==> config.mk <==
export PLATFORM = asap7
export DESIGN_NAME = alu_sequencer
export DESIGN_NICKNAME = d
export VERILOG_FILES = /design/src/rtl/alu_sequencer.sv
export SDC_FILE = /design/constraint.sdc
export NUM_CORES = 1
export LEC_CHECK = 0
export BUFFER_PORTS_ARGS = -buffer_cell BUFx3_ASAP7_75t_R
export CORE_ASPECT_RATIO = 1.1
export CORE_MARGIN = 2
export CORE_UTILIZATION = 45
export CORNER = WC
export DETAILED_ROUTE_END_ITERATION = 10
export REMOVE_ABC_BUFFERS = 1
export SLEW_MARGIN = 20
export SYNTH_ARGS = -nofsm -noshare
export SYNTH_HDL_FRONTEND = slang
export SYNTH_SLANG_ARGS = --single-unit
==> constraint.sdc <==
# times in ps, capacitances in fF
create_clock -name clk_i -period 950 [get_ports clk_i]
set_clock_uncertainty 10 [all_clocks]
set_input_delay 190 -clock clk_i [delete_from_list [all_inputs] [get_ports clk_i]]
set_output_delay 190 -clock clk_i [all_outputs]
set_load 0.5 [all_outputs]
==> src/rtl/alu_sequencer.sv <==
// alu_sequencer: four-phase sequencer (IDLE -> LOAD -> EXEC -> WB) that moves
// operands from a small register bank to an external combinational ALU,
// captures the result and writes it back.
// A host port can load the register bank at any time.
// Opcodes that are not recognised skip EXEC and finish with an error pulse.
`timescale 1ns/1ps
module alu_sequencer #(
  parameter int  ANCHO = 16,
  parameter int  NREG  = 8,
  localparam int AW    = (NREG > 1) ? $clog2(NREG) : 1
) (
  input  logic             clk_i,
  input  logic             rst_i,
  input  logic             op_valid_i,
  output logic             op_ready_o,
  input  logic [3:0]       op_code_i,
  input  logic [AW-1:0]    op_srca_i,
  input  logic [AW-1:0]    op_srcb_i,
  input  logic [AW-1:0]    op_dst_i,
  input  logic             op_flag_i,
  input  logic             wr_en_i,
  input  logic [AW-1:0]    wr_addr_i,
  input  logic [ANCHO-1:0] wr_data_i,
  output logic [ANCHO-1:0] alu_a_o,
  output logic [ANCHO-1:0] alu_b_o,
  output logic             alu_flag_o,
  output logic [3:0]       alu_ctrl_o,
  input  logic [ANCHO-1:0] alu_result_i,
  output logic             done_o,
  output logic             err_o,
  output logic [ANCHO-1:0] result_o
);

  localparam logic [3:0] OP_AND = 4'b1100;
  localparam logic [3:0] OP_OR  = 4'b1101;
  localparam logic [3:0] OP_ADD = 4'b1010;
  localparam logic [3:0] OP_SUB = 4'b1011;
  localparam logic [3:0] OP_SHL = 4'b1110;

  typedef enum logic [1:0] {IDLE, LOAD, EXEC, WB} state_t;

  state_t           state;
  logic [3:0]       code;
  logic [AW-1:0]    srca;
  logic [AW-1:0]    srcb;
  logic [AW-1:0]    dst;
  logic             flag;
  logic [ANCHO-1:0] regbank [NREG];
  // Operand registers double as the ALU operand outputs; they are non-zero
  // only while EXEC is active.
  logic [ANCHO-1:0] opnd_a;
  logic [ANCHO-1:0] opnd_b;
  logic [3:0]       ctrl;
  logic             flag_out;
  logic [ANCHO-1:0] res;
  logic [ANCHO-1:0] result;
  logic             done;
  logic             err;

  function automatic logic is_legal(input logic [3:0] c);
    return c inside {OP_AND, OP_OR, OP_ADD, OP_SUB, OP_SHL};
  endfunction

  function automatic logic uses_carry(input logic [3:0] c);
    return (c == OP_ADD) || (c == OP_SUB);
  endfunction

  assign op_ready_o = (state == IDLE);
  assign alu_a_o    = opnd_a;
  assign alu_b_o    = opnd_b;
  assign alu_ctrl_o = ctrl;
  assign alu_flag_o = flag_out;
  assign done_o     = done;
  assign err_o      = err;
  assign result_o   = result;

  // Sequencer FSM, register bank and registered ALU/status outputs.
  // The write-back is assigned after the host write so it wins on a same-address collision.
  always_ff @(posedge clk_i) begin
    if (rst_i) begin
      state    <= IDLE;
      code     <= '0;
      srca     <= '0;
      srcb     <= '0;
      dst      <= '0;
      flag     <= 1'b0;
      opnd_a   <= '0;
      opnd_b   <= '0;
      ctrl     <= '0;
      flag_out <= 1'b0;
      res      <= '0;
      result   <= '0;
      done     <= 1'b0;
      err      <= 1'b0;
      for (int i = 0; i < NREG; i++) regbank[i] <= '0;
    end else begin
      done <= 1'b0;
      err  <= 1'b0;
      if (wr_en_i) regbank[wr_addr_i] <= wr_data_i;
      case (state)
        IDLE: begin
          if (op_valid_i) begin
            code  <= op_code_i;
            srca  <= op_srca_i;
            srcb  <= op_srcb_i;
            dst   <= op_dst_i;
            flag  <= op_flag_i;
            state <= LOAD;
          end
        end
        LOAD: begin
          if (is_legal(code)) begin
            opnd_a   <= regbank[srca];
            opnd_b   <= regbank[srcb];
            ctrl     <= code;
            flag_out <= uses_carry(code) ? flag : 1'b0;
            state    <= EXEC;
          end else begin
            state <= WB;
          end
        end
        EXEC: begin
          res      <= alu_result_i;
          opnd_a   <= '0;
          opnd_b   <= '0;
          ctrl     <= '0;
          flag_out <= 1'b0;
          state    <= WB;
        end
        WB: begin
          if (is_legal(code)) begin
            regbank[dst] <= res;
            result       <= res;
          end
          done  <= 1'b1;
          err   <= ~is_legal(code);
          state <= IDLE;
        end
        default: state <= IDLE;
      endcase
    end
  end

endmodule
==> reports/metrics.cfg, run 1 <==
[hold_path]
worstHoldPathType=flop to flop

[die]
dieArea_um2=627
die_w_um=24.1
core-area_um2=437
rows=81
die_height_um=26.1
start_util=0.456
ios=109

[run_status]
status=complete, no violations

[detailed_routing]
dr_wl_m4_um=699
post_drt_wl_per_cell_um=3.34
ant_nets=0
detailedRoute.firstIterationViolations=540
dr_wl_m3_um=2760
via_per_inst=9.22
m2_length_um=2120
dr.pass1.iters=5
finalWirelength_um=5740
remaining_drc_errors=0
vias=15900

[timing]
setup_viol=0
drv_slew=0
fin_crit_sh=0.681
tightest_slew_ps=251
finalCriticalPeriod_ps=647
rsz0062_at_grt=false
setup_tns_ps=0
maxSlewHeadroom=0.216
hold_violations=0
worst_hold_slack_ps=84.6
max_freq_mhz=1540

[worst_setup_path]
slowest_delay_ps=152
cpMaxStageDelayCell=OA211x2
path_cells=BUFx8, INVx3, BUFx5, OA211x2, AO32x1
crit_arrival_ps=729
critPathCaptureType=flop
cp-start-kind=primary input
r2r_slack_ps=380
crit_type=primary input to flop
crit_fanout=83
worstPathRequired_ps=1031

[synth]
synth_cells=1618
ys_ff_latch=221
yosysUniqueCellTypes=29
synth_area_um2=199
synth_area_leaders=DFFHQNx1 32%, OA211x2 10%, BUFx2 8.1%
synth.largest_area_cell=DFFHQNx1
yosysSeqAreaShare=0.323
synth_ff_type=DFFHQNx1
avgSynthCellArea_um2=0.123
async_flop_share=0
yosys_warnings=1
synth_top_area_frac=0.323
netlist_top_cells_count=221 x BUFx2, 221 x DFFHQNx1, 175 x OA211x2

[layout]
antenna_cells=0
nNetsFinal=1603
drive_gt1_frac=0.350
fill_cells=2279
fin_util=0.472
syn_to_final_growth_pct=3.50

[clock_network]
cts.sinks=221
cts_resized=0
cts_setup_buffers=0
insertion_delay_ps=119
clk_path_buf_depth=3
cts.clk_slew.worst_paths_ps=22
cts_buffers=15
postCtsHoldBufs=0
htree_num_levels=1
ctsRootBufferMaster=BUFx8
cts_tree=built

[pwr]
power_density_nw_per_um2=2550
p_leak_uw=2.81
vdd_drop_max_uv=1170

[placed_design]
gp_congestion=0.584
dpl.hpwl_um=3590
portBuffers=108

[global_route]
track_usage=0.105
grt_pass1_vias=13300
grt_overflow=0
grt_max_degree=84
grt_pass1_wl_um=8260

[run]
cap_violations=0

==> routing by layer <==
layer	vias to the layer above	global-route usage	part of all wire
M7	-	0	0.00017
M6	2	0	0.00017
M5	5	0.0202	0.027
M4	139	0.0326	0.12
M3	1240	0.214	0.48
M2	8798	0.241	0.37
M1	5668	-	-
==> logic make-up (layout without fill, tap and decap cells) <==
family / after synthesis / in the layout / share of synthesized area
simple gates: 545 / 545 / 0.264
buf+inv: 391 / 331 / 0.126
compound gates: 461 / 461 / 0.286
flops: 221 / 221 / 0.323
==> through the flow <==
step           total power, uW  worst slack [ps]  instances  cell area [um2]
5_1_grt                    538               300       1720              206
3_3_place_gp               350               226       1675              198
3_5_place_dp               352               215       1683              199
6_report                   526               303       1720              206
4_1_cts                    523               310       1708              204
2_1_floorplan              334             -5.78       1378              181
==> placed cells by master (no fill, tap or decap), types with 9 or more instances in the layout <==
| cell type | synthesis | routed |
|---|---|---|
| DFFHQNx1 | 221 | 219 |
| OA211x2 | 175 | 175 |
| NAND2x1 | 161 | 161 |
| INVx1 | 150 | 147 |
| OR3x1 | 119 | 119 |
| BUFx3 | 9 | 114 |
| OA21x2 | 99 | 99 |
| NOR2x1 | 84 | 84 |
| AO221x1 | 80 | 80 |
| AND5x1 | 50 | 50 |
| AND2x2 | 44 | 44 |
| AND4x1 | 35 | 35 |
| NOR3x1 | 34 | 34 |
| AO32x1 | 32 | 32 |
| AO21x1 | 22 | 22 |
| OA33x2 | 16 | 16 |
| OA31x2 | 16 | 16 |
| AOI211x1 | 16 | 16 |
| BUFx2 | 221 | 15 |
| BUFx16f | 0 | 12 |
| BUFx4f | 0 | 12 |
| BUFx6f | 9 | 9 |
==> layout make-up <==
class	instances	area, um2	share of cell area
multi-input cells	1006	110	0.532
clock buffers	24	5.77	0.0280
inverters	151	6.69	0.0324
well taps	162	4.72	0.0229
repair buffers	155	14.8	0.0716
flip-flops and latches	221	64.5	0.313
clock inverters	1	0.0729	0.000353
==> worst paths after layout <==
check / endpoint / from / cells after the start
worst min-delay path: alu_a_o[10] / alu_a_o[10] / 2
worst max register to register: regbank[5][5] / state[0] / 6
worst min register to register: alu_a_o[10] / alu_a_o[10] / 2
worst max-delay path: alu_b_o[3] / rst_i / 5
==> worst max-delay path: cells and delay by family <==
| family | cells | cell delay, ps |
|---|---|---|
| buf+inv | 3 | 227 |
| compound gates | 2 | 226 |
==> registers in the layout, indices dropped and copies added (netlist names), named ones only <==
register / flops
regbank: 128
alu_a_o: 16
done_o: 1
alu_ctrl_o: 4
alu_flag_o: 1
state: 2
code: 4
result_o: 16
alu_b_o: 16
srcb: 3
flag: 1
err_o: 1
srca: 3
res: 16
dst: 3
==> report_power, final <==
part,internal (uW),total [uW],switching [uW]
sequential,230,240,9.18
combinational,46.5,109,60.6
clock,98.0,177,79.0
total,374,526,149
(Power assumes the default switching activity.)
==> run 2, diff against run 1 <==
Settings changed: ABC_AREA from default to 1, PLACE_DENSITY from default to 0.66.
Clock period 950 ps to 530 ps, I/O delays scaled along.
==> run 2 against run 1 <==
Effect of this change:
- critical endpoint is now regbank[6][15]
- final cell count rose by 22%
- largest power group unchanged
- via count grew 7.9%
- count of clock-buffer cells in the layout down 2
- highest routed layer is now M5
- critical path type is now flop to flop
- sequential cell count did not move
- die area up 16%
- hold slack worse by 74 ps
- clock power rose by 74%
==> reports/metrics.cfg, run 2 <==
[layout]
syn_to_final_growth_pct=5.83  ; was 3.50%
regMostFlops=regbank  ; unchanged
fin_area_um2=251  ; was 206 um2
largest_register_ffs=128  ; unchanged
nNetsFinal=1970  ; was 1603
drive_gt1_frac=0.237  ; was 0.350
mostFrequentLayoutCell=NAND2x1  ; was DFFHQNx1
antenna_cells=0  ; unchanged
layout_common_cells=256 x NAND2x1, 226 x NAND3x1, 215 x DFFHQNx1  ; was 219 x DFFHQNx1, 175 x OA211x2, 161 x NAND2x1

[timing]
drv_slew=0  ; unchanged
setup_viol=0  ; unchanged
maxSlewHeadroom=0.310  ; was 0.216
finalCriticalPeriod_ps=512
max_freq_mhz=1950
worst_hold_slack_ps=10.8  ; was 84.6 ps
hold_violations=0  ; unchanged
fin_crit_sh=0.966
rsz0062_at_grt=false  ; unchanged
tightest_slew_ps=221  ; was 251 ps

[synth]
synth_ff_type=DFFHQNx1  ; unchanged
avgSynthCellArea_um2=0.125  ; was 0.123 um2
synth_top_area_frac=0.272  ; was 0.323
synth.most_common_cell=NAND2x1
synth_area_leaders=DFFHQNx1 27%, NAND3x1 15%, OAI21x1 9.9%  ; was DFFHQNx1 32%, OA211x2 10%, BUFx2 8.1%
synth.largest_area_cell=DFFHQNx1  ; unchanged
async_flop_share=0  ; unchanged
netlist_top_cells_count=256 x NAND2x1, 226 x NAND3x1, 221 x DFFHQNx1  ; was 221 x BUFx2, 221 x DFFHQNx1, 175 x OA211x2
ys_ff_latch=221  ; unchanged
synth_cells=1891  ; was 1618
yosysUniqueCellTypes=24  ; was 29
synth_area_um2=237  ; was 199 um2
yosys_warnings=1  ; unchanged
yosysSeqAreaShare=0.272  ; was 0.323

[clock_network]
postCtsHoldBufs=0  ; unchanged
cts_tree=built  ; unchanged
cts.clk_slew.worst_paths_ps=22  ; about the same
ctsRootBufferMaster=BUFx8  ; unchanged
htree_num_levels=1  ; unchanged
insertion_delay_ps=118  ; was 119 ps
clk_path_buf_depth=3  ; unchanged
cts.sinks=221  ; unchanged
cts_buffers=15  ; unchanged

[die]
die_w_um=25.9  ; was 24.1 um
core-area_um2=518  ; was 437 um2
dieArea_um2=727  ; was 627 um2
rows=88  ; was 81
die_height_um=28.1  ; was 26.1 um
start_util=0.457  ; was 0.456
ios=109  ; unchanged

[detailed_routing]
remaining_drc_errors=0  ; unchanged
dr.pass1.iters=6  ; was 5
finalWirelength_um=6140  ; was 5740 um
post_drt_wl_per_cell_um=2.92  ; was 3.34 um
detailedRoute.firstIterationViolations=270  ; was 540
vias=17100  ; was 15900
via_per_inst=8.14  ; was 9.22
ant_nets=0  ; unchanged
m2_length_um=2280  ; was 2120 um
dr_wl_m3_um=3050  ; was 2760 um
dr_wl_m4_um=650  ; was 699 um

[worst_setup_path]
r2r_slack_ps=18  ; was 380 ps
crit_arrival_ps=593  ; was 729 ps
timing.rr.end=regbank[6][15]  ; was regbank[5][5]
reg2regPathDepth=7  ; was 6
critPathCaptureType=flop  ; unchanged
crit_fanout=22  ; was 83
path_cells=INVx1, NAND2x1, OAI21x1, NOR3x1, BUFx3, NAND3x1, AOI22x1  ; was BUFx8, INVx3, BUFx5, OA211x2, AO32x1
cpLargestDelayFamily=buffers and inverters  ; unchanged
slowest_delay_ps=124  ; was 152 ps
cp-start-kind=flop  ; was primary input
rr_startpoint=code[1]  ; was state[0]
worstPathBufferInverterCount=2  ; was 3
cpMaxStageDelayCell=BUFx3  ; was OA211x2
cp-startpoint=code[1]  ; was rst_i
worstPathRequired_ps=611  ; was 1031 ps
crit_type=flop to flop  ; was primary input to flop

[run_status]
status=complete, no violations  ; unchanged

[hold_path]
hold_end=res[4]  ; was alu_a_o[10]
worstHoldStart=alu_result_i[4]  ; was alu_a_o[10]
worstHoldPathCells=2  ; unchanged
worstHoldPathType=primary input to flop  ; was flop to flop

[global_route]
grt_max_degree=65  ; was 84
track_usage=0.0982  ; was 0.105
grt_overflow=0  ; unchanged
grt_pass1_vias=15400  ; was 13300
grt_pass1_wl_um=9090  ; was 8260 um

[placed_design]
dpl.hpwl_um=4360  ; was 3590 um
gp_congestion=0.592  ; was 0.584
placed_area_um2=245  ; was 199 um2
portBuffers=108  ; unchanged

[pwr]
vdd_drop_max_uv=2630  ; was 1170 uV
p_leak_uw=2.74  ; was 2.81 uW
power_density_nw_per_um2=4080  ; was 2550 nW/um2

[run]
cap_violations=0  ; unchanged

run 2: cell count changes in the layout (fill, tap and decap cells not counted), sizes merged, moves of 80 or more:
cell and change:
AOI22 +128, AOI21 +104, NAND3 +228, OA211 -152, AO221 -80, OAI21 +201, NAND2 +92
run 2: cell type report:
class                      count  area (um2)
clock buffer                  22        5.28
clock inverter                 3       0.292
fill                        2615         268
inverter                     183        8.28
multi-input combinational   1283         148
sequential                   221        64.6
tap                          176        5.13
timing repair buffer         213        18.9
run 2: worst max path at each step:
stage / to / depth (start not counted)
2_1_floorplan: regbank[0][0] / 5
3_3_place_gp: regbank[4][13] / 7
3_5_place_dp: regbank[6][10] / 7
4_1_cts: regbank[6][10] / 7
5_1_grt: regbank[2][0] / 7
6_report: regbank[6][15] / 7
run 2: cells by family after synthesis:
kind of cell,after synthesis,synth area share
compound gates,580,0.292
buf+inv,387,0.102
flops,221,0.272
simple gates,703,0.333
run 2: worst register-to-register path, delay by kind of cell, from the launching register on:
kind            cells  stage delay [ps]
compound gates      2               64
buf+inv             2              159
flops               1              104
simple gates        3              148
run 2: timing repair:
action | in CTS | in global routing
setup buffers | 0 | 0
setup endpoints to repair | 0 | 7
gates resized for setup | 0 | 1
run 2: where the power goes:
group | internal (uW) | switching [uW]
clock network | 162 | 145
logic | 98.1 | 173
registers | 418 | 24.1
run 2: metal layers:
| layer | global-route usage | share of wire | up-vias |
|---|---|---|---|
| M1 | - | - | 6371 |
| M2 | 0.227 | 0.37 | 9571 |
| M3 | 0.205 | 0.50 | 1039 |
| M4 | 0.0240 | 0.11 | 122 |
| M5 | 0.0178 | 0.026 | 0 |
| M6 | 0 | 0 | 0 |
| M7 | 0 | 0 | - |
run 2: stage by stage:
stage,power [uW],cells,utilization,TNS (ps),setup slack [ps]
after floorplan,673,1687,-,-110118,-726
after global placement,723,2076,0.473,0,11.7
after detailed placement,726,2076,0.473,0,15.3
after CTS,1020,2101,0.484,0,24.3
after global routing,1050,2101,0.484,0,0.822
final,1020,2101,0.484,0,18.2
==> run 3, diff against run 2 <==
Settings changed: ABC_AREA 1 to 0, PLACE_DENSITY 0.66 to 0.75.
==> run 3 against run 2 <==
Effect of this change:
- sequential cell count unchanged
- clock power about the same
- critical path depth decreased by 2
- first-iteration DRC count increased by 120%
- utilization decreased by 0.81 points
- combinational power decreased by 27%
- non-clock buffer count decreased by 34
- register-to-register slack about the same
- via count decreased by 5.4%
- setup slack improved by 0.63 ps
- die area decreased by 14%
- largest cell class unchanged
- largest power group unchanged
==> reports/metrics.cfg, run 3 (synthesis results as in run 1) <==
[worst_setup_path]
worstPathRequired_ps=611  ; about the same
critPathCaptureType=flop  ; unchanged
crit_arrival_ps=593  ; about the same
crit_fanout=30  ; was 22
cp-startpoint=code[1]  ; unchanged
rr_startpoint=code[1]  ; unchanged
slowest_delay_ps=115  ; was 124 ps
path_cells=OR3x1, AND4x2, BUFx6f, NAND2x1, OA21x2  ; was INVx1, NAND2x1, OAI21x1, NOR3x1, BUFx3, NAND3x1, AOI22x1
reg2regPathDepth=5  ; was 7
cp-start-kind=flop  ; unchanged
crit_path_end=regbank[5][9]  ; was regbank[6][15]
cpMaxStageDelayCell=DFFHQNx1  ; was BUFx3
r2r_slack_ps=19  ; was 18 ps
crit_type=flop to flop  ; unchanged
timing.rr.end=regbank[5][9]  ; was regbank[6][15]

[clock_network]
postCtsHoldBufs=0  ; unchanged
clk_path_buf_depth=3  ; unchanged
cts_setup_buffers=0  ; unchanged
cts.clk_slew.worst_paths_ps=23  ; was 22 ps
cts_resized=0  ; unchanged
cts_tree=built  ; unchanged
cts.sinks=221  ; unchanged
insertion_delay_ps=118  ; about the same
cts_buffers=15  ; unchanged
ctsRootBufferMaster=BUFx8  ; unchanged
htree_num_levels=1  ; unchanged

[global_route]
grt_pass1_wl_um=7960  ; was 9090 um
grt_max_degree=77  ; was 65
grt_pass1_vias=13700  ; was 15400
grt_overflow=0  ; unchanged
track_usage=0.0988  ; was 0.0982

[pwr]
p_sw_frac=0.286  ; was 0.335
power_density_nw_per_um2=4470  ; was 4080 nW/um2
p_leak_uw=2.84  ; was 2.74 uW
p_int_uw=660  ; was 678 uW
vdd_drop_max_uv=2140  ; was 2630 uV
combPwrFrac=0.213  ; was 0.267
seqPwrFrac=0.458  ; was 0.432
p_switching_uw=266  ; was 343 uW
clkPwrFrac=0.329  ; was 0.301
total_power_uw=928  ; was 1020 uW

[timing]
setup_viol=0  ; unchanged
finalCriticalPeriod_ps=511  ; was 512 ps
max_freq_mhz=1960  ; was 1950 MHz
hold_violations=0  ; unchanged
rsz0062_at_grt=false  ; unchanged
worst_hold_slack_ps=25.3  ; was 10.8 ps
tightest_slew_ps=277  ; was 221 ps
drv_slew=0  ; unchanged
maxSlewHeadroom=0.135  ; was 0.310
fin_crit_sh=0.964  ; was 0.966

[layout]
nNetsFinal=1627  ; was 1970
largest_register_ffs=128  ; unchanged
syn_to_final_growth_pct=4.34  ; was 5.83%
fill_cells=2179  ; was 2615
regMostFlops=regbank  ; unchanged
multi_input_area_um2=110  ; was 148 um2
mostFrequentLayoutCell=DFFHQNx1  ; was NAND2x1
drive_gt1_frac=0.358  ; was 0.237
antenna_cells=0  ; unchanged
layout_common_cells=219 x DFFHQNx1, 175 x OA211x2, 161 x NAND2x1  ; was 256 x NAND2x1, 226 x NAND3x1, 215 x DFFHQNx1
regArea_um2=64.5  ; was 64.6 um2

[detailed_routing]
finalWirelength_um=5480  ; was 6140 um
ant_nets=0  ; unchanged
vias=16200  ; was 17100
dr.pass1.iters=5  ; was 6
post_drt_wl_per_cell_um=3.14  ; was 2.92 um
detailedRoute.firstIterationViolations=598  ; was 270
via_per_inst=9.28  ; was 8.14
remaining_drc_errors=0  ; unchanged

[placed_design]
gp_congestion=0.592  ; about the same
dpl.hpwl_um=3630  ; was 4360 um
portBuffers=108  ; unchanged

[die]
start_util=0.456  ; was 0.457
core-area_um2=437  ; was 518 um2
die_w_um=24.1  ; was 25.9 um
dieArea_um2=627  ; was 727 um2
ios=109  ; unchanged
die_height_um=26.1  ; was 28.1 um
rows=81  ; was 88

[run]
cap_violations=0  ; unchanged

[hold_path]
worstHoldPathType=primary input to flop  ; unchanged

[run_status]
status=complete, no violations  ; unchanged

-- run 3: cell count changes in the layout (fill, tap and decap cells not counted), moves of 50 or more --
cell and change:
AND5x1 +50, AO221x1 +80, AOI21x1 -104, AOI22x1 -128, NAND2x1 -95, NAND3x1 -226, OA211x2 +152, OAI21x1 -201
OR3x1 +56
-- run 3: layout make-up --
class / count / area share
tap: 162 / 0.0227
sequential: 221 / 0.310
multi-input combinational: 1006 / 0.528
timing repair buffer: 179 / 0.0808
clock buffer: 21 / 0.0255
inverter: 151 / 0.0320
clock inverter: 3 / 0.00105
-- run 3: worst min path at each step --
stage	start	slack [ps]	cells after the start	end
3_3_place_gp	alu_a_o[8]	85	2	alu_a_o[8]
2_1_floorplan	alu_ctrl_o[0]	82	2	alu_ctrl_o[0]
4_1_cts	op_code_i[2]	24	2	code[2]
3_5_place_dp	alu_a_o[15]	85	2	alu_a_o[15]
5_1_grt	op_code_i[2]	21	2	code[2]
6_report	op_code_i[2]	25	2	code[2]
-- run 3: power groups by stage --
stage                     combinational (uW)  sequential [uW]  clock [uW]
final                                    198              425         305
after global routing                     204              426         317
after CTS                                192              426         304
after detailed placement                 192              438           0
after global placement                   189              438           0
after floorplan                          144              454           0
-- run 3: per-stage QoR --
step           instances  TNS (ps)  instance area (um2)   util  setup WS [ps]
6_report            1743         0                  208  0.476           18.8
3_3_place_gp        1713         0                  201  0.460          0.995
4_1_cts             1739         0                  207  0.474           27.2
3_5_place_dp        1715     -48.0                  201  0.461          -3.64
5_1_grt             1743         0                  208  0.476           6.83
2_1_floorplan       1378    -29988                  181      -           -422
-- run 3: metal layers --
layer	vias to the layer above	global-route usage	routed length (um)
M1	5715	-	-
M2	8622	0.217	1690
M3	1662	0.207	2650
M4	179	0.0343	932
M5	3	0.0197	191
M6	2	0	1
M7	-	0.00116	7
-- run 3: worst max-delay path: cells and delay by family, from the launching register on --
family / cells / cell delay [ps]
AOI/OAI and AO/OA: 1 / 68
buffers and inverters: 1 / 44
DFF: 1 / 115
and+or+nand+nor: 3 / 236
